Note: the PDK is modified. The flow below ran on ASAP7 with modified .lib files, in which the cells' delays, pin capacitances and power were randomly rescaled. The results are therefore not those of the original ASAP7. The other PDK files (.lef, .gds, wire RC) are unchanged.

<file path="src/rtl/pc_ir_unit_pkg.sv">
// Shared definitions for the PC / IR / memory-interface stage.
//  - default datapath width and reset PC
//  - memory access FSM state encoding
//  - access-kind codes carried through a multi-cycle access
package pc_ir_unit_pkg;

  localparam int          XLEN_DEF     = 16;
  localparam logic [15:0] RESET_PC_DEF = 16'h0000;

  // Memory access FSM states
  localparam logic [0:0] MEM_IDLE = 1'b0;
  localparam logic [0:0] MEM_WAIT = 1'b1;

  // Kind of access in flight; decides which register commits on completion
  localparam logic [1:0] ACC_FETCH = 2'd0;
  localparam logic [1:0] ACC_LOAD  = 2'd1;
  localparam logic [1:0] ACC_STORE = 2'd2;

endpackage

</file>
<file path="src/rtl/pc_ir_unit_mem_access_fsm.sv">
// Memory access sequencer for the unified instruction/data port.
// IDLE issues the request straight from the control inputs; if memory is
// not ready the address/we/wdata/kind are latched and WAIT holds them until
// mem_ready or until the timeout counter expires.
// Ports:
//  clk, rst_n            clock, async active-low reset
//  req_i, we_i           access request / write enable from decode
//  kind_i                ACC_FETCH / ACC_LOAD / ACC_STORE
//  addr_i, wdata_i       address (bit0 already cleared) and store data
//  mem_ready_i           memory completes this cycle
//  mem_req_o .. wdata_o  memory port drive
//  kind_o                kind of the access currently presented
//  stall_o               access presented but not completing this cycle
//  done_o                access completes this cycle
//  timeout_o             access abandoned this cycle
//  idle_o                FSM in IDLE (inputs are live, not latched)
module mem_access_fsm
  import pc_ir_unit_pkg::*;
#(
  parameter int XLEN    = XLEN_DEF,
  parameter int TIMEOUT = 15
) (
  input  logic            clk,
  input  logic            rst_n,
  input  logic            req_i,
  input  logic            we_i,
  input  logic [1:0]      kind_i,
  input  logic [XLEN-1:0] addr_i,
  input  logic [XLEN-1:0] wdata_i,
  input  logic            mem_ready_i,
  output logic            mem_req_o,
  output logic            mem_we_o,
  output logic [XLEN-1:0] mem_addr_o,
  output logic [XLEN-1:0] mem_wdata_o,
  output logic [1:0]      kind_o,
  output logic            stall_o,
  output logic            done_o,
  output logic            timeout_o,
  output logic            idle_o
);

  localparam logic [7:0] TO_CNT = 8'(TIMEOUT);

  logic [0:0]      state_q, state_d;
  logic [7:0]      cnt_q, cnt_d;
  logic [XLEN-1:0] addr_q, wd_q;
  logic            we_q;
  logic [1:0]      kind_q;
  logic            in_wait;

  assign in_wait = (state_q == MEM_WAIT);
  assign idle_o  = ~in_wait;

  // Request is gated by reset so the port drops the instant reset asserts,
  // even though the control inputs may still be requesting.
  assign mem_req_o   = rst_n & (in_wait | req_i);
  assign mem_we_o    = in_wait ? we_q   : we_i;
  assign mem_addr_o  = in_wait ? addr_q : addr_i;
  assign mem_wdata_o = in_wait ? wd_q   : wdata_i;
  assign kind_o      = in_wait ? kind_q : kind_i;
  assign stall_o     = mem_req_o & ~mem_ready_i;

  always_comb begin
    state_d   = state_q;
    cnt_d     = cnt_q;
    done_o    = 1'b0;
    timeout_o = 1'b0;
    if (!in_wait) begin
      if (req_i) begin
        if (mem_ready_i) begin
          done_o = 1'b1;
        end else begin
          state_d = MEM_WAIT;
          cnt_d   = 8'd1;
        end
      end
    end else begin
      if (mem_ready_i) begin
        done_o  = 1'b1;
        state_d = MEM_IDLE;
        cnt_d   = 8'd0;
      end else if (cnt_q == TO_CNT) begin
        timeout_o = 1'b1;
        state_d   = MEM_IDLE;
        cnt_d     = 8'd0;
      end else begin
        cnt_d = cnt_q + 8'd1;
      end
    end
  end

  always_ff @(posedge clk or negedge rst_n) begin
    if (!rst_n) begin
      state_q <= MEM_IDLE;
      cnt_q   <= 8'd0;
      addr_q  <= '0;
      wd_q    <= '0;
      we_q    <= 1'b0;
      kind_q  <= ACC_FETCH;
    end else begin
      state_q <= state_d;
      cnt_q   <= cnt_d;
      // Shadow the live request while idle; frozen once WAIT is entered
      if (!in_wait) begin
        addr_q <= addr_i;
        wd_q   <= wdata_i;
        we_q   <= we_i;
        kind_q <= kind_i;
      end
    end
  end

endmodule

</file>
<file path="src/rtl/pc_ir_unit.sv">
// PC / OldPC / IR / data register stage feeding the multicycle control unit.
// Executes pc_write/adr_src/ir_wr/mem_wr, drives the unified memory port
// and stalls while an access is outstanding.
// Ports:
//  clk, rst_n                    clock, async active-low reset
//  pc_write, adr_src, ir_wr,
//  mem_wr                        control from the control unit
//  result, wd                    result bus (next PC / address), store data
//  mem_rdata, mem_ready          memory response
//  mem_req, mem_we, mem_addr,
//  mem_wdata                     memory request
//  instr, pc, old_pc, data       architectural registers
//  stall                         access not completing this cycle
//  bus_err, misalign             sticky fault flags
module pc_ir_unit
  import pc_ir_unit_pkg::*;
#(
  parameter int              XLEN     = XLEN_DEF,
  parameter logic [XLEN-1:0] RESET_PC = XLEN'(RESET_PC_DEF),
  parameter int              TIMEOUT  = 15
) (
  input  logic            clk,
  input  logic            rst_n,
  input  logic            pc_write,
  input  logic            adr_src,
  input  logic            ir_wr,
  input  logic            mem_wr,
  input  logic [XLEN-1:0] result,
  input  logic [XLEN-1:0] wd,
  input  logic [XLEN-1:0] mem_rdata,
  input  logic            mem_ready,
  output logic            mem_req,
  output logic            mem_we,
  output logic [XLEN-1:0] mem_addr,
  output logic [XLEN-1:0] mem_wdata,
  output logic [XLEN-1:0] instr,
  output logic [XLEN-1:0] pc,
  output logic [XLEN-1:0] old_pc,
  output logic [XLEN-1:0] data,
  output logic            stall,
  output logic            bus_err,
  output logic            misalign
);

  logic [XLEN-1:0] pc_q, old_pc_q, instr_q, data_q;
  logic            bus_err_q, misalign_q;

  logic            rd, wr, req, conflict;
  logic [1:0]      kind_in, kind;
  logic [XLEN-1:0] raw_addr, acc_addr;
  logic            done, timeout, idle, pc_load;

  // A store wins over a simultaneous fetch; the conflict is flagged.
  assign conflict = ir_wr & mem_wr;
  assign rd       = ir_wr | (adr_src & ~mem_wr);
  assign wr       = mem_wr;
  assign req      = rd | wr;
  assign kind_in  = wr ? ACC_STORE : (ir_wr ? ACC_FETCH : ACC_LOAD);

  assign raw_addr = adr_src ? result : pc_q;
  assign acc_addr = {raw_addr[XLEN-1:1], 1'b0};

  mem_access_fsm #(
    .XLEN    (XLEN),
    .TIMEOUT (TIMEOUT)
  ) u_fsm (
    .clk         (clk),
    .rst_n       (rst_n),
    .req_i       (req),
    .we_i        (wr),
    .kind_i      (kind_in),
    .addr_i      (acc_addr),
    .wdata_i     (wd),
    .mem_ready_i (mem_ready),
    .mem_req_o   (mem_req),
    .mem_we_o    (mem_we),
    .mem_addr_o  (mem_addr),
    .mem_wdata_o (mem_wdata),
    .kind_o      (kind),
    .stall_o     (stall),
    .done_o      (done),
    .timeout_o   (timeout),
    .idle_o      (idle)
  );

  // PC only moves in a non-stalled cycle, so a fetch's pc+2 lands together
  // with the IR load, and a timed-out access commits nothing.
  assign pc_load = pc_write & ~stall;

  always_ff @(posedge clk or negedge rst_n) begin
    if (!rst_n) begin
      pc_q       <= RESET_PC;
      old_pc_q   <= '0;
      instr_q    <= '0;
      data_q     <= '0;
      bus_err_q  <= 1'b0;
      misalign_q <= 1'b0;
    end else begin
      if (done && kind == ACC_FETCH) begin
        instr_q  <= mem_rdata;
        old_pc_q <= pc_q;     // pre-update PC even if pc_load fires now
      end
      if (done && kind == ACC_LOAD)
        data_q <= mem_rdata;
      if (pc_load)
        pc_q <= {result[XLEN-1:1], 1'b0};
      // Access address is only inspected when issued from IDLE; in WAIT
      // the latched, already-aligned address is in use.
      if ((pc_load && result[0]) || (idle && req && raw_addr[0]))
        misalign_q <= 1'b1;
      if (timeout || (idle && conflict))
        bus_err_q <= 1'b1;
    end
  end

  assign pc       = pc_q;
  assign old_pc   = old_pc_q;
  assign instr    = instr_q;
  assign data     = data_q;
  assign bus_err  = bus_err_q;
  assign misalign = misalign_q;

endmodule

</file>
<file path="config.mk">
export PLATFORM = asap7
export DESIGN_NAME = pc_ir_unit
export DESIGN_NICKNAME = d
export VERILOG_FILES = /design/src/rtl/pc_ir_unit_pkg.sv /design/src/rtl/pc_ir_unit_mem_access_fsm.sv /design/src/rtl/pc_ir_unit.sv
export SDC_FILE = /design/constraint.sdc
export NUM_CORES = 1
export LEC_CHECK = 0
export ABC_CLOCK_PERIOD_IN_PS = 560
export BUFFER_PORTS_ARGS = -buffer_cell BUFx2_ASAP7_75t_R
export CAP_MARGIN = 20
export CORE_ASPECT_RATIO = 1.2
export CORE_MARGIN = 1.2
export CORE_UTILIZATION = 45
export CORNER = TC
export DETAILED_ROUTE_END_ITERATION = 12
export PLACE_DENSITY = 0.71
export SLEW_MARGIN = 10
export SYNTH_ARGS = -nofsm -noshare
export SYNTH_HDL_FRONTEND = slang
export SYNTH_SLANG_ARGS = --single-unit
export TC_NLDM_LIB_FILES = /design/modified/asap7sc7p5t_AO_RVT_TT_nldm_211120.lib /design/modified/asap7sc7p5t_INVBUF_RVT_TT_nldm_220122.lib /design/modified/asap7sc7p5t_OA_RVT_TT_nldm_211120.lib /design/modified/asap7sc7p5t_SIMPLE_RVT_TT_nldm_211120.lib /design/modified/asap7sc7p5t_SEQ_RVT_TT_nldm_220123.lib
</file>
<file path="constraint.sdc">
# times in ps, capacitances in fF
create_clock -name clk -period 560 [get_ports clk]
set_input_delay 56 -clock clk [delete_from_list [all_inputs] [get_ports clk]]
set_output_delay 56 -clock clk [all_outputs]
set_load 1 [all_outputs]
</file>
<file path="asap7_excerpts/config.mk">
# From asap7/config.mk (excerpt)
# A value set with ?= is a default, which the design's own settings replace.
export DONT_USE_CELLS          = *x1p*_ASAP7* *xp*_ASAP7*
export DONT_USE_CELLS          += SDF* ICG*
export MIN_ROUTING_LAYER       ?= M2
export MIN_CLK_ROUTING_LAYER   ?= M4
export MAX_ROUTING_LAYER       ?= M7
</file>
<file path="asap7_excerpts/tech.lef">
# From asap7/lef/asap7_tech_1x_201209.lef (excerpt)
LAYER M2
  TYPE ROUTING ;
  DIRECTION HORIZONTAL ;
  WIDTH 0.018 ;
  PITCH 0.045 0.036 ;
END M2
LAYER M3
  TYPE ROUTING ;
  DIRECTION VERTICAL ;
  PITCH 0.036 ;
  WIDTH 0.018 ;
END M3
LAYER M4
  TYPE ROUTING ;
  DIRECTION HORIZONTAL ;
  PITCH 0.048 ;
  WIDTH 0.024 ;
END M4
LAYER M5
  TYPE ROUTING ;
  DIRECTION VERTICAL ;
  PITCH 0.048 ;
  WIDTH 0.024 ;
END M5
LAYER M6
  TYPE ROUTING ;
  DIRECTION HORIZONTAL ;
  PITCH 0.064 ;
  WIDTH 0.032 ;
END M6
LAYER M7
  TYPE ROUTING ;
  DIRECTION VERTICAL ;
  PITCH 0.064 ;
  WIDTH 0.032 ;
  TYPE ROUTING ;
  DIRECTION VERTICAL ;
END M7
# From asap7/lef/asap7sc7p5t_28_R_1x_220121a.lef (excerpt)
SITE asap7sc7p5t
  CLASS CORE ;
  SIZE 0.054 BY 0.270 ;
END asap7sc7p5t
</file>
<file path="asap7_excerpts/setRC.tcl">
# From asap7/setRC.tcl (excerpt)
# kohm/um and fF/um, for estimates until the routed wires are extracted.
set_layer_rc -layer M2 -resistance 4.62311E-02 -capacitance 1.84542E-01
set_layer_rc -layer M3 -resistance 3.63251E-02 -capacitance 1.53955E-01
set_layer_rc -layer M4 -resistance 2.03083E-02 -capacitance 1.89434E-01
set_layer_rc -layer M5 -resistance 1.93005E-02 -capacitance 1.71593E-01
set_layer_rc -layer M6 -resistance 1.18619E-02 -capacitance 1.76146E-01
set_layer_rc -layer M7 -resistance 1.25311E-02 -capacitance 1.47030E-01
set_wire_rc -signal -resistance 3.23151E-02 -capacitance 1.73323E-01
set_wire_rc -clock -resistance 5.13971E-02 -capacitance 1.44549E-01
</file>
<file path="asap7_excerpts/modified/cells.lib">
/* modified .lib: these are not the original PDK's values */
/* Excerpt of the modified library that the flow read. Cells: for some kinds of gate, the type with
   the most instances after synthesis (run 1). Some cells of the worst setup path after synthesis
   (run 1) are included. Some of that path's arcs have their delay table, with only the index points
   near the path's slews and loads. Where several tables fit an arc's edges, the slowest sets its
   delay; tables that set no delay on this path are left out. Further tables are examples, with
   their first few index points only. All files have the units and conditions of the first.
   Everything else is left out. */
/* /design/modified/asap7sc7p5t_AO_RVT_TT_nldm_211120.lib (modified) */
library (asap7sc7p5t_AO_RVT_TT_nldm_211120) {
  delay_model : table_lookup;
  capacitive_load_unit (1,ff);
  leakage_power_unit : "1pW";
  time_unit : "1ps";
  voltage_unit : "1V";
  nom_voltage : 0.7;
  lu_table_template (delay_template_7x7_x1) {
    variable_1 : input_net_transition;
    variable_2 : total_output_net_capacitance;
  }
  cell (AO21x1_ASAP7_75t_R) {
    area : 0.08748;
    leakage_power () {
      value : 143.173;
    }
    pin (Y) {
      direction : output;
      function : "(A1 * A2) + (B)";
    }
    pin (A1) {
      direction : input;
      capacitance : 0.583826;
    }
    pin (A2) {
      direction : input;
      capacitance : 0.598521;
    }
    pin (B) {
      direction : input;
      capacitance : 0.599274;
    }
  }
  cell (AOI211x1_ASAP7_75t_R) {
    area : 0.17496;
    pin (Y) {
      direction : output;
      function : "(!A1 * !B * !C) + (!A2 * !B * !C)";
      timing () {
        related_pin : "A2";
        timing_sense : negative_unate;
        timing_type : combinational;
        cell_fall (delay_template_7x7_x1) {
          index_1 ("20, 40");
          index_2 ("5.76, 11.52");
          values ( \
            "33.9965, 57.0417", \
            "38.7882, 61.6424" \
          );
        }
      }
    }
    pin (A1) {
      direction : input;
      capacitance : 0.86242;
    }
    pin (A2) {
      direction : input;
      capacitance : 0.950311;
    }
    pin (B) {
      direction : input;
      capacitance : 0.924706;
    }
    pin (C) {
      direction : input;
      capacitance : 1.0124;
    }
  }
}
/* /design/modified/asap7sc7p5t_INVBUF_RVT_TT_nldm_220122.lib (modified) */
library (asap7sc7p5t_INVBUF_RVT_TT_nldm_211120) {
  lu_table_template (delay_template_7x7_x1) {
    variable_1 : input_net_transition;
    variable_2 : total_output_net_capacitance;
  }
  cell (BUFx2_ASAP7_75t_R) {
    area : 0.0729;
    leakage_power () {
      value : 182.811;
    }
    pin (Y) {
      direction : output;
      function : "A";
    }
    pin (A) {
      direction : input;
      capacitance : 0.390024;
    }
  }
  cell (BUFx6f_ASAP7_75t_R) {
    area : 0.1458;
    pin (Y) {
      direction : output;
      function : "A";
      timing () {
        related_pin : "A";
        timing_sense : positive_unate;
        timing_type : combinational;
        cell_fall (delay_template_7x7_x1) {
          index_1 ("40, 80, 160");
          index_2 ("5.76, 11.52");
          values ( \
            "34.9307, 39.5312", \
            "44.9737, 49.7661", \
            "58.5943, 63.8343" \
          );
        }
      }
    }
    pin (A) {
      direction : input;
      capacitance : 0.878095;
    }
  }
  cell (INVx1_ASAP7_75t_R) {
    area : 0.04374;
    leakage_power () {
      value : 69.576;
    }
    pin (Y) {
      direction : output;
      function : "!A";
    }
    pin (A) {
      direction : input;
      capacitance : 0.464946;
    }
  }
  cell (INVx3_ASAP7_75t_R) {
    area : 0.0729;
    pin (Y) {
      direction : output;
      function : "!A";
      timing () {
        related_pin : "A";
        timing_sense : negative_unate;
        timing_type : combinational;
        cell_rise (delay_template_7x7_x1) {
          index_1 ("10, 20");
          index_2 ("5.76, 11.52");
          values ( \
            "13.196, 20.7566", \
            "16.92, 24.4383" \
          );
        }
      }
    }
    pin (A) {
      direction : input;
      capacitance : 1.32515;
    }
  }
}
/* /design/modified/asap7sc7p5t_OA_RVT_TT_nldm_211120.lib (modified) */
library (asap7sc7p5t_OA_RVT_TT_nldm_211120) {
  lu_table_template (delay_template_7x7_x1) {
    variable_1 : input_net_transition;
    variable_2 : total_output_net_capacitance;
  }
  power_lut_template (power_template_7x7_x1) {
    variable_1 : input_transition_time;
    variable_2 : total_output_net_capacitance;
  }
  cell (OA21x2_ASAP7_75t_R) {
    area : 0.10206;
    leakage_power () {
      value : 401.878;
    }
    pin (Y) {
      direction : output;
      function : "(A1 * B) + (A2 * B)";
      timing () {
        related_pin : "B";
        timing_sense : positive_unate;
        timing_type : combinational;
        when : "(A1 * !A2)";
        cell_rise (delay_template_7x7_x1) {
          index_1 ("20, 40, 80");
          index_2 ("1.44, 2.88, 5.76");
          values ( \
            "29.2696, 33.5269, 40.9293", \
            "33.9824, 38.2915, 45.7588", \
            "41.0555, 45.4819, 53.0329" \
          );
        }
      }
      internal_power () {
        related_pin : "B";
        when : "(!A1 * A2)";
        rise_power (power_template_7x7_x1) {
          index_1 ("5, 10");
          index_2 ("1.44, 2.88, 5.76");
          values ( \
            "0.151036, 0.158335, 0.16574", \
            "0.147816, 0.154895, 0.162489" \
          );
        }
      }
    }
    pin (A1) {
      direction : input;
      capacitance : 0.465935;
    }
    pin (A2) {
      direction : input;
      capacitance : 0.491308;
    }
    pin (B) {
      direction : input;
      capacitance : 0.481029;
    }
  }
}
/* /design/modified/asap7sc7p5t_SIMPLE_RVT_TT_nldm_211120.lib (modified) */
library (asap7sc7p5t_SIMPLE_RVT_TT_nldm_211120) {
  lu_table_template (delay_template_7x7_x1) {
    variable_1 : input_net_transition;
    variable_2 : total_output_net_capacitance;
  }
  power_lut_template (power_template_7x7_x1) {
    variable_1 : input_transition_time;
    variable_2 : total_output_net_capacitance;
  }
  cell (AND2x2_ASAP7_75t_R) {
    area : 0.08748;
    leakage_power () {
      value : 350.499;
    }
    pin (Y) {
      direction : output;
      function : "(A * B)";
      timing () {
        related_pin : "A";
        timing_sense : positive_unate;
        timing_type : combinational;
        cell_rise (delay_template_7x7_x1) {
          index_1 ("5, 10, 20");
          index_2 ("1.44, 2.88, 5.76");
          values ( \
            "18.8367, 22.3102, 28.3451", \
            "20.0109, 23.4739, 29.532", \
            "22.2488, 25.7058, 31.7484" \
          );
        }
      }
    }
    pin (A) {
      direction : input;
      capacitance : 0.357661;
    }
    pin (B) {
      direction : input;
      capacitance : 0.389478;
    }
  }
  cell (NAND2x1_ASAP7_75t_R) {
    area : 0.08748;
    leakage_power () {
      value : 138.678;
    }
    pin (Y) {
      direction : output;
      function : "(!A) + (!B)";
      timing () {
        related_pin : "B";
        timing_sense : negative_unate;
        timing_type : combinational;
        cell_rise (delay_template_7x7_x1) {
          index_1 ("10, 20");
          index_2 ("0.72, 1.44");
          values ( \
            "10.975, 14.2221", \
            "14.3731, 18.1223" \
          );
        }
      }
      internal_power () {
        related_pin : "B";
        rise_power (power_template_7x7_x1) {
          index_1 ("5, 10");
          index_2 ("0.72, 1.44");
          values ( \
            "0.172567, 0.179431", \
            "0.165778, 0.171156" \
          );
        }
      }
    }
    pin (A) {
      direction : input;
      capacitance : 0.742637;
    }
    pin (B) {
      direction : input;
      capacitance : 0.742748;
    }
  }
  cell (NOR2x1_ASAP7_75t_R) {
    area : 0.08748;
    leakage_power () {
      value : 156.74;
    }
    pin (Y) {
      direction : output;
      function : "(!A * !B)";
      timing () {
        related_pin : "A";
        timing_sense : negative_unate;
        timing_type : combinational;
        cell_rise (delay_template_7x7_x1) {
          index_1 ("5, 10, 20");
          index_2 ("0.72, 1.44, 2.88");
          values ( \
            "9.21118, 11.9957, 17.4812", \
            "10.7035, 13.51, 19.024", \
            "13.0728, 16.1957, 21.7393" \
          );
        }
      }
    }
    pin (A) {
      direction : input;
      capacitance : 0.871183;
    }
    pin (B) {
      direction : input;
      capacitance : 0.884947;
    }
  }
  cell (OR3x1_ASAP7_75t_R) {
    area : 0.08748;
    leakage_power () {
      value : 159.046;
    }
    pin (Y) {
      direction : output;
      function : "(A) + (B) + (C)";
      timing () {
        related_pin : "A";
        timing_sense : positive_unate;
        timing_type : combinational;
        cell_rise (delay_template_7x7_x1) {
          index_1 ("10, 20, 40");
          index_2 ("1.44, 2.88, 5.76");
          values ( \
            "18.7563, 24.8142, 36.6946", \
            "21.754, 27.8185, 39.7249", \
            "25.7648, 31.8535, 43.8496" \
          );
        }
      }
    }
    pin (A) {
      direction : input;
      capacitance : 0.532358;
    }
    pin (B) {
      direction : input;
      capacitance : 0.497756;
    }
    pin (C) {
      direction : input;
      capacitance : 0.498013;
    }
  }
  cell (TIEHIx1_ASAP7_75t_R) {
    area : 0.04374;
    leakage_power () {
      value : 1.82381;
    }
    pin (H) {
      direction : output;
      function : "1";
    }
  }
  cell (XOR2x2_ASAP7_75t_R) {
    area : 0.16038;
    leakage_power () {
      value : 370.907;
    }
    pin (Y) {
      direction : output;
      function : "(A * !B) + (!A * B)";
      timing () {
        related_pin : "A";
        timing_sense : positive_unate;
        timing_type : combinational;
        when : "!B";
        cell_rise (delay_template_7x7_x1) {
          index_1 ("5, 10");
          index_2 ("1.44, 2.88, 5.76");
          values ( \
            "18.8138, 22.0046, 27.473", \
            "19.7991, 22.9876, 28.4559" \
          );
        }
      }
    }
    pin (A) {
      direction : input;
      capacitance : 0.773503;
    }
    pin (B) {
      direction : input;
      capacitance : 0.816506;
    }
  }
}
/* /design/modified/asap7sc7p5t_SEQ_RVT_TT_nldm_220123.lib (modified) */
library (asap7sc7p5t_SEQ_RVT_TT_nldm_220123) {
  lu_table_template (delay_template_7x7) {
    variable_1 : input_net_transition;
    variable_2 : total_output_net_capacitance;
  }
  power_lut_template (passive_power_template_7x1) {
    variable_1 : input_transition_time;
  }
  cell (DFFASRHQNx1_ASAP7_75t_R) {
    area : 0.37908;
    leakage_power () {
      value : 346.266;
    }
    pin (QN) {
      direction : output;
      function : "IQN";
      timing () {
        related_pin : "CLK";
        timing_sense : non_unate;
        timing_type : rising_edge;
        cell_fall (delay_template_7x7) {
          index_1 ("5, 10, 20");
          index_2 ("0.72, 1.44");
          values ( \
            "64.349, 71.5036", \
            "66.4542, 73.6252", \
            "70.5838, 77.7568" \
          );
        }
      }
    }
    pin (CLK) {
      direction : input;
      capacitance : 0.347174;
      internal_power () {
        when : "(!D * !RESETN * !SETN * !QN)";
        rise_power (passive_power_template_7x1) {
          index_1 ("5, 10");
          values ( \
            "0.18691, 0.184876" \
          );
        }
      }
    }
    pin (D) {
      direction : input;
      capacitance : 0.421259;
    }
    pin (RESETN) {
      direction : input;
      capacitance : 0.554842;
    }
    pin (SETN) {
      direction : input;
      capacitance : 0.809588;
    }
    ff (IQN,IQNN) {
      clear : "!SETN";
      clocked_on : "CLK";
      next_state : "!D";
      preset : "!RESETN";
    }
  }
}
</file>
Results with the modified .lib:
* Word-level counts from Yosys, hierarchy flattened *
Index checks and enable logic that the tools add are counted.

storage, ports and cells
  register bits = 108
  bits of input ports = 55
  output and inout bits = 101
  word-level logic and storage cells = 62

cells by class
  add/subtract/negate cells = 1
  eq/ne operators = 3
  mux-type cells = 23
  bitwise operators = 12
  reduce and logical (&&, ||, !) cells = 11

operators with widths
  cell                                                                      count
  16-bit 2-to-1 mux                                                         3
  8-bit 2-to-1 mux                                                          5
  1-bit 2-to-1 mux                                                          13
  8-bit by 1-bit adder with 8-bit output (second input constant)            1
  8-bit by 4-bit equality test with 1-bit output (second input constant)    1
  1-bit logical AND                                                         6
  1-bit AND                                                                 5
  2-bit 2-to-1 mux                                                          2
  1-bit inverter                                                            4
  1-bit OR                                                                  3
  2-bit by 1-bit equality test with 1-bit output (second input constant)    1
  2-bit logical NOT                                                         1
  1-bit logical OR                                                          2
  2-bit by 1-bit inequality test with 1-bit output (second input constant)  1
  2-bit AND reduction                                                       1
  2-bit nonzero test                                                        1

* Depth between registers and ports, before layout *
Gate-level depths: netlist (run 1).

  depth in word-level cells = 11
  gate-level depth with buffers = 7
  depth with buffers taken out = 5

* Hierarchy *
A second synthesis (run 1) with hierarchy kept.

unflattened totals
  cells, all modules = 506
  area, all modules = 74.941 µm²

by module, submodules not included
  module          times used  cells an instance  area each (µm²)  sequential area each (µm²)
  pc_ir_unit      1           324                45.373           24.261
  mem_access_fsm  1           182                29.568           16.680

* Least setup slack after synthesis (run 1) *
OpenSTA, ideal clock, no wires.

  path type = register to register
  start = register u_fsm.state_q (netlist: u_fsm.in_wait)
  end = register old_pc_q[10] (netlist: old_pc[10])
  library setup time = 23.3 ps
  arrival time = 252.8 ps
  required time = 536.7 ps
  setup slack = 283.9 ps
  stages on the path, launching flop included = 8
  path buffers = 2
  clock period less this slack = 276.1 ps
  cells stage by stage = DFFASRHQNx1 -> BUFx4f -> INVx3 -> OR3x1 -> AOI211x1 -> BUFx6f -> NAND2x1 -> OA21x2

on the way
  longest elaborated chain between the ends = 3
  elaborated cells on any way between the ends = 4
  classes of those cells = 2 x mux; 2 x reduce/logical

ends and longest elaborated chain
  element                 RTL line                          source
  from (decl)             pc_ir_unit_mem_access_fsm.sv:44   logic [0:0] state_q, state_d;
  from (signal assigned)  pc_ir_unit_mem_access_fsm.sv:101  state_q <= state_d;
  2-bit 2-to-1 mux        n/a
  2-bit logical NOT       pc_ir_unit.sv:99                  if (done && kind == ACC_FETCH) begin
  1-bit logical AND *     pc_ir_unit.sv:99
  to (signal assigned)    pc_ir_unit.sv:101                 old_pc_q <= pc_q;
  to (decl)               pc_ir_unit.sv:45                  logic [XLEN-1:0] pc_q, old_pc_q, instr_q, data_q;

Mark *: on every way between the ends. The rest lies on a longest branch, timed or not.
A chain may end at the register's enable or synchronous reset.

* Worst setup path in the final report (run 1) *
  start = register u_fsm.state_q (netlist: u_fsm.in_wait)
  end = output stall

on the way
  longest elaborated chain between the ends = 3

ends and longest elaborated chain
  element    RTL line                         source
  1-bit OR   pc_ir_unit_mem_access_fsm.sv:56  assign mem_req_o = rst_n & (in_wait | req_i);
  1-bit AND  pc_ir_unit_mem_access_fsm.sv:56
  1-bit AND  pc_ir_unit_mem_access_fsm.sv:61  assign stall_o = mem_req_o & ~mem_ready_i;
  to (decl)  pc_ir_unit.sv:40                 output logic stall,

No other way between the ends.

* The excerpt's cells in the synthesized netlist (run 1) *
instances and area
  library cell                   count  area of all instances (µm²)
  DFFASRHQNx1                    108    40.941
  NAND2x1                        80     6.998
  INVx1                          71     3.106
  OA21x2                         64     6.532
  AND2x2                         23     2.012
  BUFx2                          22     1.604
  AO21x1                         20     1.750
  OR3x1                          5      0.437
  NOR2x1                         4      0.350
  XOR2x2                         3      0.481
  AOI211x1                       1      0.175
  BUFx6f                         1      0.146
  INVx3                          1      0.073
  TIEHIx1                        1      0.044
  types not in the excerpt (14)  59     6.590
  all cells                      463    71.238

* Slew, load and delay along the worst setup path after synthesis (run 1) *
OpenSTA, ideal clock, no wires.

start of the path
  path type = register to register
  launch clock arrival = 0.0 ps

arcs
  library cell  pins     edges       input transition (ps)  load (fF)  cell delay (ps)
  DFFASRHQNx1   CLK->QN  rise->fall  0.0                    0.73       62.4
  BUFx4f        A->Y     fall->fall  26.2                   3.43       30.0
  INVx3         A->Y     fall->rise  12.8                   5.94       14.5
  OR3x1         A->Y     rise->rise  20.1                   2.36       25.7
  AOI211x1      A2->Y    rise->fall  24.8                   6.71       38.9
  BUFx6f        A->Y     fall->fall  65.7                   7.07       42.5
  NAND2x1       B->Y     fall->rise  17.5                   0.48       12.3
  OA21x2        B->Y     rise->rise  21.2                   0.42       26.5

end of the path
  arrival time = 252.8 ps
  required time = 536.7 ps
  setup slack = 283.9 ps

Results with the modified .lib:
==> qor.yml, run 1 <==
outcome:
  status: "finished, final reports clean"
worst_setup_path:
  critical_path.cell_chain: "INVx3 -> OR4x1 -> AND2x2 -> BUFx2"
  path_buf_inv: 2
  arrival_ps: 340
  critPathKind: "flop to output pin"
  crit_path_start_kind: "flop"
  crit_path_max_incr_delay_ps: 85
  crit_fanout: 55
  critical_path_required_ps: 504
  cp_slowest_cell: "DFFASRHQNx1"
  end_kind: "output pin"
  crit_family: "simple AND/OR/NAND/NOR gates"
global_routing:
  grt_first_pass_wirelength_um: 2364
  grtUsageTotal: 0.08156
  grt_max_degree: 109
  overflow: 0
  grt_pass1_vias: 4627
place:
  dp_hpwl_um: 1132
  port_buffers: 153
  gp_congestion: 0.5556
yosys:
  synth_top_area_share: 0.5747
  ys_seq_area_frac: 0.5747
  synthArstFlopShare: 1.000
  yosys.area.top_type: "DFFASRHQNx1"
  synthXorXnorAreaFrac: 0.006754
  synthSimpleGateAreaFrac: 0.1521
  synthTopCellsByArea: "DFFASRHQNx1, NAND2x1, OA21x2"
  synth_area_per_cell_um2: 0.1539
  yosys.area_share.adder: 0
  yosysMostFrequentCell: "DFFASRHQNx1"
  syn-cell-area_um2: 71.24
  syn_inst: 463
  synth_compound_area_frac: 0.1883
  yosys_most_used_dff: "DFFASRHQNx1"
  synth_cell_types: 28
  yosysWarnings: 1
  synth_common_cells: "DFFASRHQNx1, NAND2x1, INVx1"
  synth_comb_area_leader: "compound AO/OA/AOI/OAI gates"
  ys_ff_latch: 108
floorplanning:
  io_pins: 156
  dieArea_um2: 224.7
  fp.dieH_um: 16.18
  fp.coreArea_um2: 153.8
  start_util: 0.4631
  die_x_um: 13.89
  row_count: 50
timing:
  fin_crit_sh: 0.7065
  max_slew_margin: 0.3297
  drv_slew: 0
  timing.fmax_ghz: 2.528
  period_needed_ps: 395.6
  tightest_slew_ps: 214.5
  finalSetupTns_ps: 0
  setup_viol: 0
  hold_viol: 0
  finalHoldWorstSlack_ps: 5.905
  finalClockSkew_ps: 5.084
  rsz0062_at_grt: "no"
clock_network:
  clkSlewWorstSetupHoldPaths_ps: 29
  h-tree-depth: 3
  clock_latency_ps: 74
  clockRootBuffer: "BUFx4"
  cts.sinks: 108
  cts_tree: "built"
  numCtsBuffers: 9
  clockBufferDepth: 2
power_and_ir_drop:
  pwr_density_cell_nw_per_um2: 4753
  p_total_mw: 0.4421
  ir_drop_mv: 1.484
  leakagePower_nw: 90.69
drt:
  drt_iter0_markers: 76
  drc_errors: 0
  wl_per_cell_um: 1.778
  drt-vias-per-instance: 6.019
  via_count: 5176
  ant_nets: 0
  drt_pass1_iterations: 3
  wirelength_um: 1529
finish:
  num-fill-cells: 831
  n_antenna_cell: 0
  layout-drive-gt1-share: 0.4329
  final_core_util: 0.6047
  nets: 811
  area_growth_pct: 30.58
flow_run:
  maxCapViolations: 0
worst_hold_path:
  hp-class: "input pin to flop"
[kinds of logic after synthesis]
logic type	after synthesis
AOI/OAI and AO/OA	126
xor gates and xnor gates	3
buffers and inverters	101
DFF	108
other	2
and+or+nand+nor	123
[path summary, 6_finish.rpt]
| check | from | endpoint | slack [ps] | depth (start not counted) |
|---|---|---|---|---|
| setup reg to reg | u_fsm.in_wait | data[5] | 181 | 4 |
| hold reg to reg | u_fsm.addr_q[14] | u_fsm.addr_q[14] | 58 | 1 |
| max in group asynchronous | rst_n | pc[10] | 481 | 2 |
| hold / removal | result[1] | pc[1] | 6 | 2 |
| setup / recovery | u_fsm.in_wait | stall | 164 | 4 |
| min in group asynchronous | rst_n | old_pc[15] | 7 | 2 |
[flip-flops by register name (all words and copies together), names as in the netlist, 2 cells and up]
name,flops
pc,15
u_fsm.kind_q,2
u_fsm.wd_q,16
u_fsm.cnt_q,8
instr,16
data,16
old_pc,15
u_fsm.addr_q,16
[cells in the final DEF (no fill, tap or decap)]
cell	n
AND4x1	1
INVx4	1
NAND2x1	80
OR5x1	1
AND2x2	23
XOR2x2	3
AOI211x1	1
AO221x1	2
TIEHIx1	108
BUFx6f	3
INVx2	2
AOI21x1	16
AO32x1	1
AO21x1	20
NOR2x1	4
TIELOx1	2
INVx3	1
INVx1	71
OA21x2	64
OR4x1	2
INVx5	1
BUFx2	200
OR2x2	4
OAI21x1	6
OR3x1	5
BUFx4f	1
AND3x1	3
DFFASRHQNx1	108
BUFx3	1
OA211x2	15
BUFx4	9
AO211x2	1
[through the flow]
step	area [um^2]	setup WS [ps]	instances
after floorplan	75.96	283.9	571
after global placement	88.18	196.0	798
after detailed placement	88.18	187.6	798
after CTS	89.96	158.8	818
after global routing	93.02	144.7	860
final	93.02	164.4	860
[where the power goes]
part | switching, mW | internal (mW) | leakage (nW)
combinational | 0.0730 | 0.0819 | 64.9
sequential | 0.0200 | 0.176 | 23.6
clock | 0.0578 | 0.0338 | 2.17
total | 0.151 | 0.291 | 90.7
[cell type report]
type / count / area, um^2 / area share
clock buffer: 11 / 1.108 / 0.01191
clock inverter: 4 / 0.3062 / 0.003292
inverter: 72 / 3.178 / 0.03417
multi-input combinational: 252 / 24.73 / 0.2658
sequential: 108 / 40.94 / 0.4401
tap: 100 / 2.916 / 0.03135
tie: 110 / 4.811 / 0.05172
timing repair buffer: 203 / 15.03 / 0.1616
[per-layer routing]
layer | wire [um] | up-vias | GRT usage
M6 | 0 | 0 | 0
M5 | 91 | 0 | 0.03298
M4 | 144 | 89 | 0.02838
M3 | 707 | 356 | 0.1529
M7 | 0 | - | 0
M2 | 585 | 2801 | 0.1896
M1 | - | 1930 | -
[timing repair]
action,4_1_cts,5_1_grt
hold endpoints to repair,5,42
resized for setup,0,0
hold buffers,5,42
setup buffers,0,0
Power figures use the tool's default switching activity.
==> run 2: changes to the inputs <==
--- a/config.mk
+++ b/config.mk
@@ -5,7 +5,8 @@
 export SDC_FILE = /design/constraint.sdc
 export NUM_CORES = 1
 export LEC_CHECK = 0
-export ABC_CLOCK_PERIOD_IN_PS = 560
+export ABC_AREA = 1
+export ABC_CLOCK_PERIOD_IN_PS = 380
 export BUFFER_PORTS_ARGS = -buffer_cell BUFx2_ASAP7_75t_R
 export CAP_MARGIN = 20
 export CORE_ASPECT_RATIO = 1.2
==> constraint.sdc (replaced) <==
# times in ps, capacitances in fF
create_clock -name clk -period 380 [get_ports clk]
set_input_delay 38 -clock clk [delete_from_list [all_inputs] [get_ports clk]]
set_output_delay 38 -clock clk [all_outputs]
set_load 1 [all_outputs]
Results with the modified .lib:
==> qor.yml, run 2 <==
outcome:
  status: "complete, but fails checks"
  violations: "negative hold slack"
global_routing:
  grt_max_degree: 109
  overflow: 0
  grt_first_pass_wirelength_um: 2634
  grt_pass1_vias: 5474
  grtUsageTotal: 0.08797
floorplanning:
  start_util: 0.4616
  die_x_um: 14.12
  fp.coreArea_um2: 160.6
  row_count: 51
  fp.dieH_um: 16.46
  dieArea_um2: 232.4
  io_pins: 156
worst_setup_path:
  critical_path.cell_chain: "BUFx6f -> BUFx6f -> OAI22x1 -> BUFx2"
  critPathKind: "flop to output pin"
  crit_fanout: 48
  timing.rr.end: "data[2]"
  end_kind: "output pin"
  cp_slowest_cell: "DFFASRHQNx1"
  arrival_ps: 319
  crit_family: "buffers and inverters"
  reg2reg_from: "u_fsm.in_wait"
  crit_path_start_kind: "flop"
  r2r_cells: 9
  crit_path_max_incr_delay_ps: 78
  crit_top_cell: "BUFx6f"
  r2r_slack_ps: 85
  path_buf_inv: 3
  critical_path_required_ps: 342
clock_network:
  cts.sinks: 108
  clock_latency_ps: 76
  h-tree-depth: 3
  clkSlewWorstSetupHoldPaths_ps: 34
  numCtsBuffers: 9
  cts_tree: "built"
  clockBufferDepth: 2
  cts.repair.resized: 0
  clockRootBuffer: "BUFx4"
drt:
  wl_m3_um: 810
  drc_errors: 0
  wl_per_cell_um: 1.705
  wirelength_um: 1632
  drt-vias-per-instance: 5.806
  wl_m2_um: 566
  ant_nets: 0
  wl_m4_um: 193
  drt_iter0_markers: 105
  via_count: 5556
  top_layer_used: "M5"
  drt_pass1_iterations: 4
yosys:
  yosys_most_used_dff: "DFFASRHQNx1"
  synth_area_per_cell_um2: 0.1548
  ys_seq_area_frac: 0.5522
  synth_top_area_share: 0.5522
  synthArstFlopShare: 1.000
  syn-cell-area_um2: 74.14
  yosysMostFrequentCell: "DFFASRHQNx1"
  yosys.area.top_type: "DFFASRHQNx1"
  yosysWarnings: 1
  ys_ff_latch: 108
  syn_inst: 479
  synthTopCellsByArea: "DFFASRHQNx1, NOR2x1, AOI21x1"
  synth_cell_types: 30
  synth_common_cells: "DFFASRHQNx1, NOR2x1, INVx1"
timing:
  fin_crit_sh: 0.9390
  rsz0062_at_grt: "no"
  finalSetupTns_ps: 0
  setup_viol: 0
  timing.fmax_ghz: 2.802
  drv_slew: 0
  finalClockSkew_ps: 5.062
  finalHoldWorstSlack_ps: -3.371
  period_needed_ps: 356.8
  layout_setup_ws_ps: 23.16
  max_slew_margin: 0.3713
  tightest_slew_ps: 201.2
  hold_viol: 1
flow_run:
  maxCapViolations: 0
finish:
  final_cell_mix: "BUFx2, DFFASRHQNx1, TIEHIx1"
  nets: 905
  final_core_util: 0.6373
  final_common_cell: "BUFx2"
  num-fill-cells: 823
  n_antenna_cell: 0
  layout-drive-gt1-share: 0.3754
  area_growth_pct: 38.05
place:
  gp_congestion: 0.5375
  dp_worst_setup_slack_ps: 81.28
  dp_hpwl_um: 1164
  port_buffers: 153
power_and_ir_drop:
  leakagePower_nw: 90.08
  pwr_density_cell_nw_per_um2: 8278
  ir_drop_mv: 2.776
worst_hold_path:
  hp-class: "input pin to async pin"
==> run 2: cell type report <==
cell class                      count  area, um^2  area share
Sequential cell                   108       40.94      0.4000
Tie cell                          110       4.811     0.04701
Clock buffer                        9      0.9185    0.008974
Tap cell                          102       2.974     0.02906
Clock inverter                      7      0.8311    0.008120
Multi-Input combinational cell    256       26.81      0.2620
Timing Repair Buffer              278       21.23      0.2074
Inverter                           87       3.835     0.03746
==> run 2: worst register-to-register path, stage by stage, from the launching register on <==
cell	delay, ps
DFFASRHQNx1	78
BUFx6f	30
INVx2	11
AND2x2	19
AO21x1	17
INVx2	12
NAND3x2	16
BUFx6f	46
NOR2x1	36
AOI21x1	11
==> run 2: stage by stage <==
step                std cells  area, um^2  hold slack (ps)  power (mW)
CTS                       954       102.1            1.067      0.8513
floorplan                 587       78.86            11.97      0.5546
global route              957       102.4            2.132      0.8914
global placement          828       92.29            57.34      0.6893
finish                    957       102.4           -3.371      0.8472
detailed placement        828       92.29            57.38      0.6955
==> run 2: kinds of logic after synthesis <==
| group | after synthesis | synth area share |
|---|---|---|
| AO/OA/AOI/OAI | 131 | 0.1951 |
| AND/OR/NAND/NOR | 123 | 0.1622 |
| buffers and inverters | 113 | 0.08496 |
| flip-flops | 108 | 0.5522 |
| XOR/XNOR | 2 | 0.004326 |
| other | 2 | 0.001180 |
==> run 2: how the worst max path moves through the flow <==
stage	startpoint	end	slack (ps)	cells after the start
finish	u_fsm.in_wait	mem_addr[12]	23	4
global placement	u_fsm.in_wait	data[8]	88	8
global route	u_fsm.in_wait	mem_addr[5]	11	4
detailed placement	u_fsm.in_wait	instr[11]	81	7
floorplan	u_fsm.in_wait	mem_addr[11]	116	4
CTS	u_fsm.in_wait	mem_addr[5]	18	3
==> run 2: report_power, final <==
| part | switching (mW) | total, mW | internal (mW) |
|---|---|---|---|
| Combinational | 0.173 | 0.332 | 0.159 |
| Sequential | 0.0675 | 0.372 | 0.305 |
| Clock | 0.0965 | 0.143 | 0.0464 |
| Total | 0.337 | 0.847 | 0.510 |
==> run 2: repair_timing <==
action                                 in CTS  in global routing
setup endpoints to repair                   0                  6
endpoints found under the hold margin     152                  2
hold buffers                              110                  2
setup buffers                               0                  1
==> run 2: layer usage <==
metal,track usage,up-vias
M1,-,2116
M2,0.1892,3007
M3,0.1780,349
M4,0.03741,84
M5,0.02732,0
M6,0,0
M7,0,-
==> run 3: changes to the inputs <==
--- a/config.mk
+++ b/config.mk
@@ -15,6 +15,7 @@
 export CORNER = TC
 export DETAILED_ROUTE_END_ITERATION = 12
 export PLACE_DENSITY = 0.71
+export REMOVE_ABC_BUFFERS = 1
 export SLEW_MARGIN = 10
 export SYNTH_ARGS = -nofsm -noshare
 export SYNTH_HDL_FRONTEND = slang
Results with the modified .lib:
==> qor.yml, run 3 (synthesis gave the netlist of run 2 again) <==
outcome:
  status: "finished, final reports clean"
clock_network:
  ctsHoldBuffers: 108
  clockBufferDepth: 2
  numCtsBuffers: 9
  cts.repair.resized: 0
  h-tree-depth: 3
  cts_setup_buffers: 0
  cts_tree: "built"
  clock_latency_ps: 75
  cts.sinks: 108
  clkSlewWorstSetupHoldPaths_ps: 30
  clockRootBuffer: "BUFx4"
drt:
  drt-vias-per-instance: 5.857
  ant_nets: 0
  wirelength_um: 1638
  wl_per_cell_um: 1.713
  drt_iter0_markers: 69
  drc_errors: 0
  via_count: 5599
  drt_pass1_iterations: 3
worst_setup_path:
  crit_fanout: 30
  reg2reg_from: "u_fsm.in_wait"
  crit_path_start_kind: "flop"
  critical_path_required_ps: 342
  critPathKind: "flop to output pin"
  timing.rr.end: "instr[12]"
  r2r_cells: 8
  crit_path_start: "u_fsm.in_wait"
  crit_end: "mem_wdata[2]"
  arrival_ps: 326
  end_kind: "output pin"
  r2r_slack_ps: 29
timing:
  rsz0062_at_grt: "no"
  finalClockSkew_ps: 4.812
  setup_viol: 0
  drv_slew: 0
  timing.fmax_ghz: 2.748
  tightest_slew_ps: 178.1
  fin_crit_sh: 0.9575
  finalHoldWorstSlack_ps: 5.100
  finalSetupTns_ps: 0
  period_needed_ps: 363.8
  max_slew_margin: 0.4433
  hold_viol: 0
power_and_ir_drop:
  leakagePower_nw: 89.90
  ir_drop_mv: 2.389
  p_total_mw: 0.8439
  pwr_density_cell_nw_per_um2: 8270
global_routing:
  grtUsageTotal: 0.08804
  grt_pass1_vias: 5479
  overflow: 0
  m3_usage: 0.1764
  grt_max_degree: 73
  grt_busiest_layer: "M2"
  use_m4: 0.02913
  grt_use_m2: 0.1948
  grt_first_pass_wirelength_um: 2629
finish:
  final_cell_mix: "BUFx2, DFFASRHQNx1, TIEHIx1"
  n_antenna_cell: 0
  final_common_cell: "BUFx2"
  area_growth_pct: 37.64
  final_core_util: 0.6353
  nets: 905
  layout-drive-gt1-share: 0.3747
floorplanning:
  dieArea_um2: 232.4
  die_x_um: 14.12
  row_count: 51
  fp.dieH_um: 16.46
  io_pins: 156
  fp.coreArea_um2: 160.6
  start_util: 0.4616
place:
  dp_hpwl_um: 1177
  port_buffers: 153
  gp_congestion: 0.5358
worst_hold_path:
  hp-class: "input pin to flop"
flow_run:
  maxCapViolations: 0
run 3: power by group:
| group | switching, mW | internal (mW) | total, mW | leakage, nW |
|---|---|---|---|---|
| sequential | 0.0664 | 0.305 | 0.371 | 23.2 |
| combinational | 0.174 | 0.158 | 0.332 | 64.5 |
| clock | 0.0890 | 0.0518 | 0.141 | 2.22 |
run 3: final cells by class:
cell class	count	area (um^2)
fillers	836	58.57
well taps	102	2.974
clock buffers	11	1.152
tie cells	110	4.811
inverters	87	3.835
clock inverters	4	0.2916
multi-input cells	256	26.81
repair buffers	278	21.23
flip-flops and latches	108	40.94
run 3: worst min-delay path by stage:
| stage | from | to | slack, ps | depth (start not counted) |
|---|---|---|---|---|
| 6_report | result[14] | u_fsm.addr_q[14] | 5 | 4 |
| 3_5_place_dp | wd[12] | u_fsm.wd_q[12] | 57 | 2 |
| 4_1_cts | result[2] | u_fsm.addr_q[2] | 0.5 | 4 |
| 5_1_grt | result[14] | u_fsm.addr_q[14] | 0.6 | 4 |
| 2_1_floorplan | rst_n | bus_err | 12 | 0 |
| 3_3_place_gp | wd[8] | u_fsm.wd_q[8] | 57 | 2 |
run 3: worst max-delay path, cell delays in order (launching register included):
cell and delay, ps:
DFFASRHQNx1 83, BUFx6f 48, BUFx6f 48, NOR2x1 21, AO21x1 19, BUFx2 24
run 3: layer usage:
layer,wire [um],up-vias
M7,0,-
M4,177,83
M2,587,3057
M6,0,0
M3,796,344
M5,76,0
M1,-,2115
run 3: stage by stage:
| step | cell area [um^2] | setup WS (ps) | std cells |
|---|---|---|---|
| final | 102.0 | 16.16 | 956 |
| after global routing | 102.0 | 1.850 | 956 |
| after CTS | 101.8 | 18.81 | 952 |
| after detailed placement | 92.44 | 42.11 | 829 |
| after global placement | 92.44 | 49.15 | 829 |
| after floorplan | 76.40 | -321.0 | 561 |
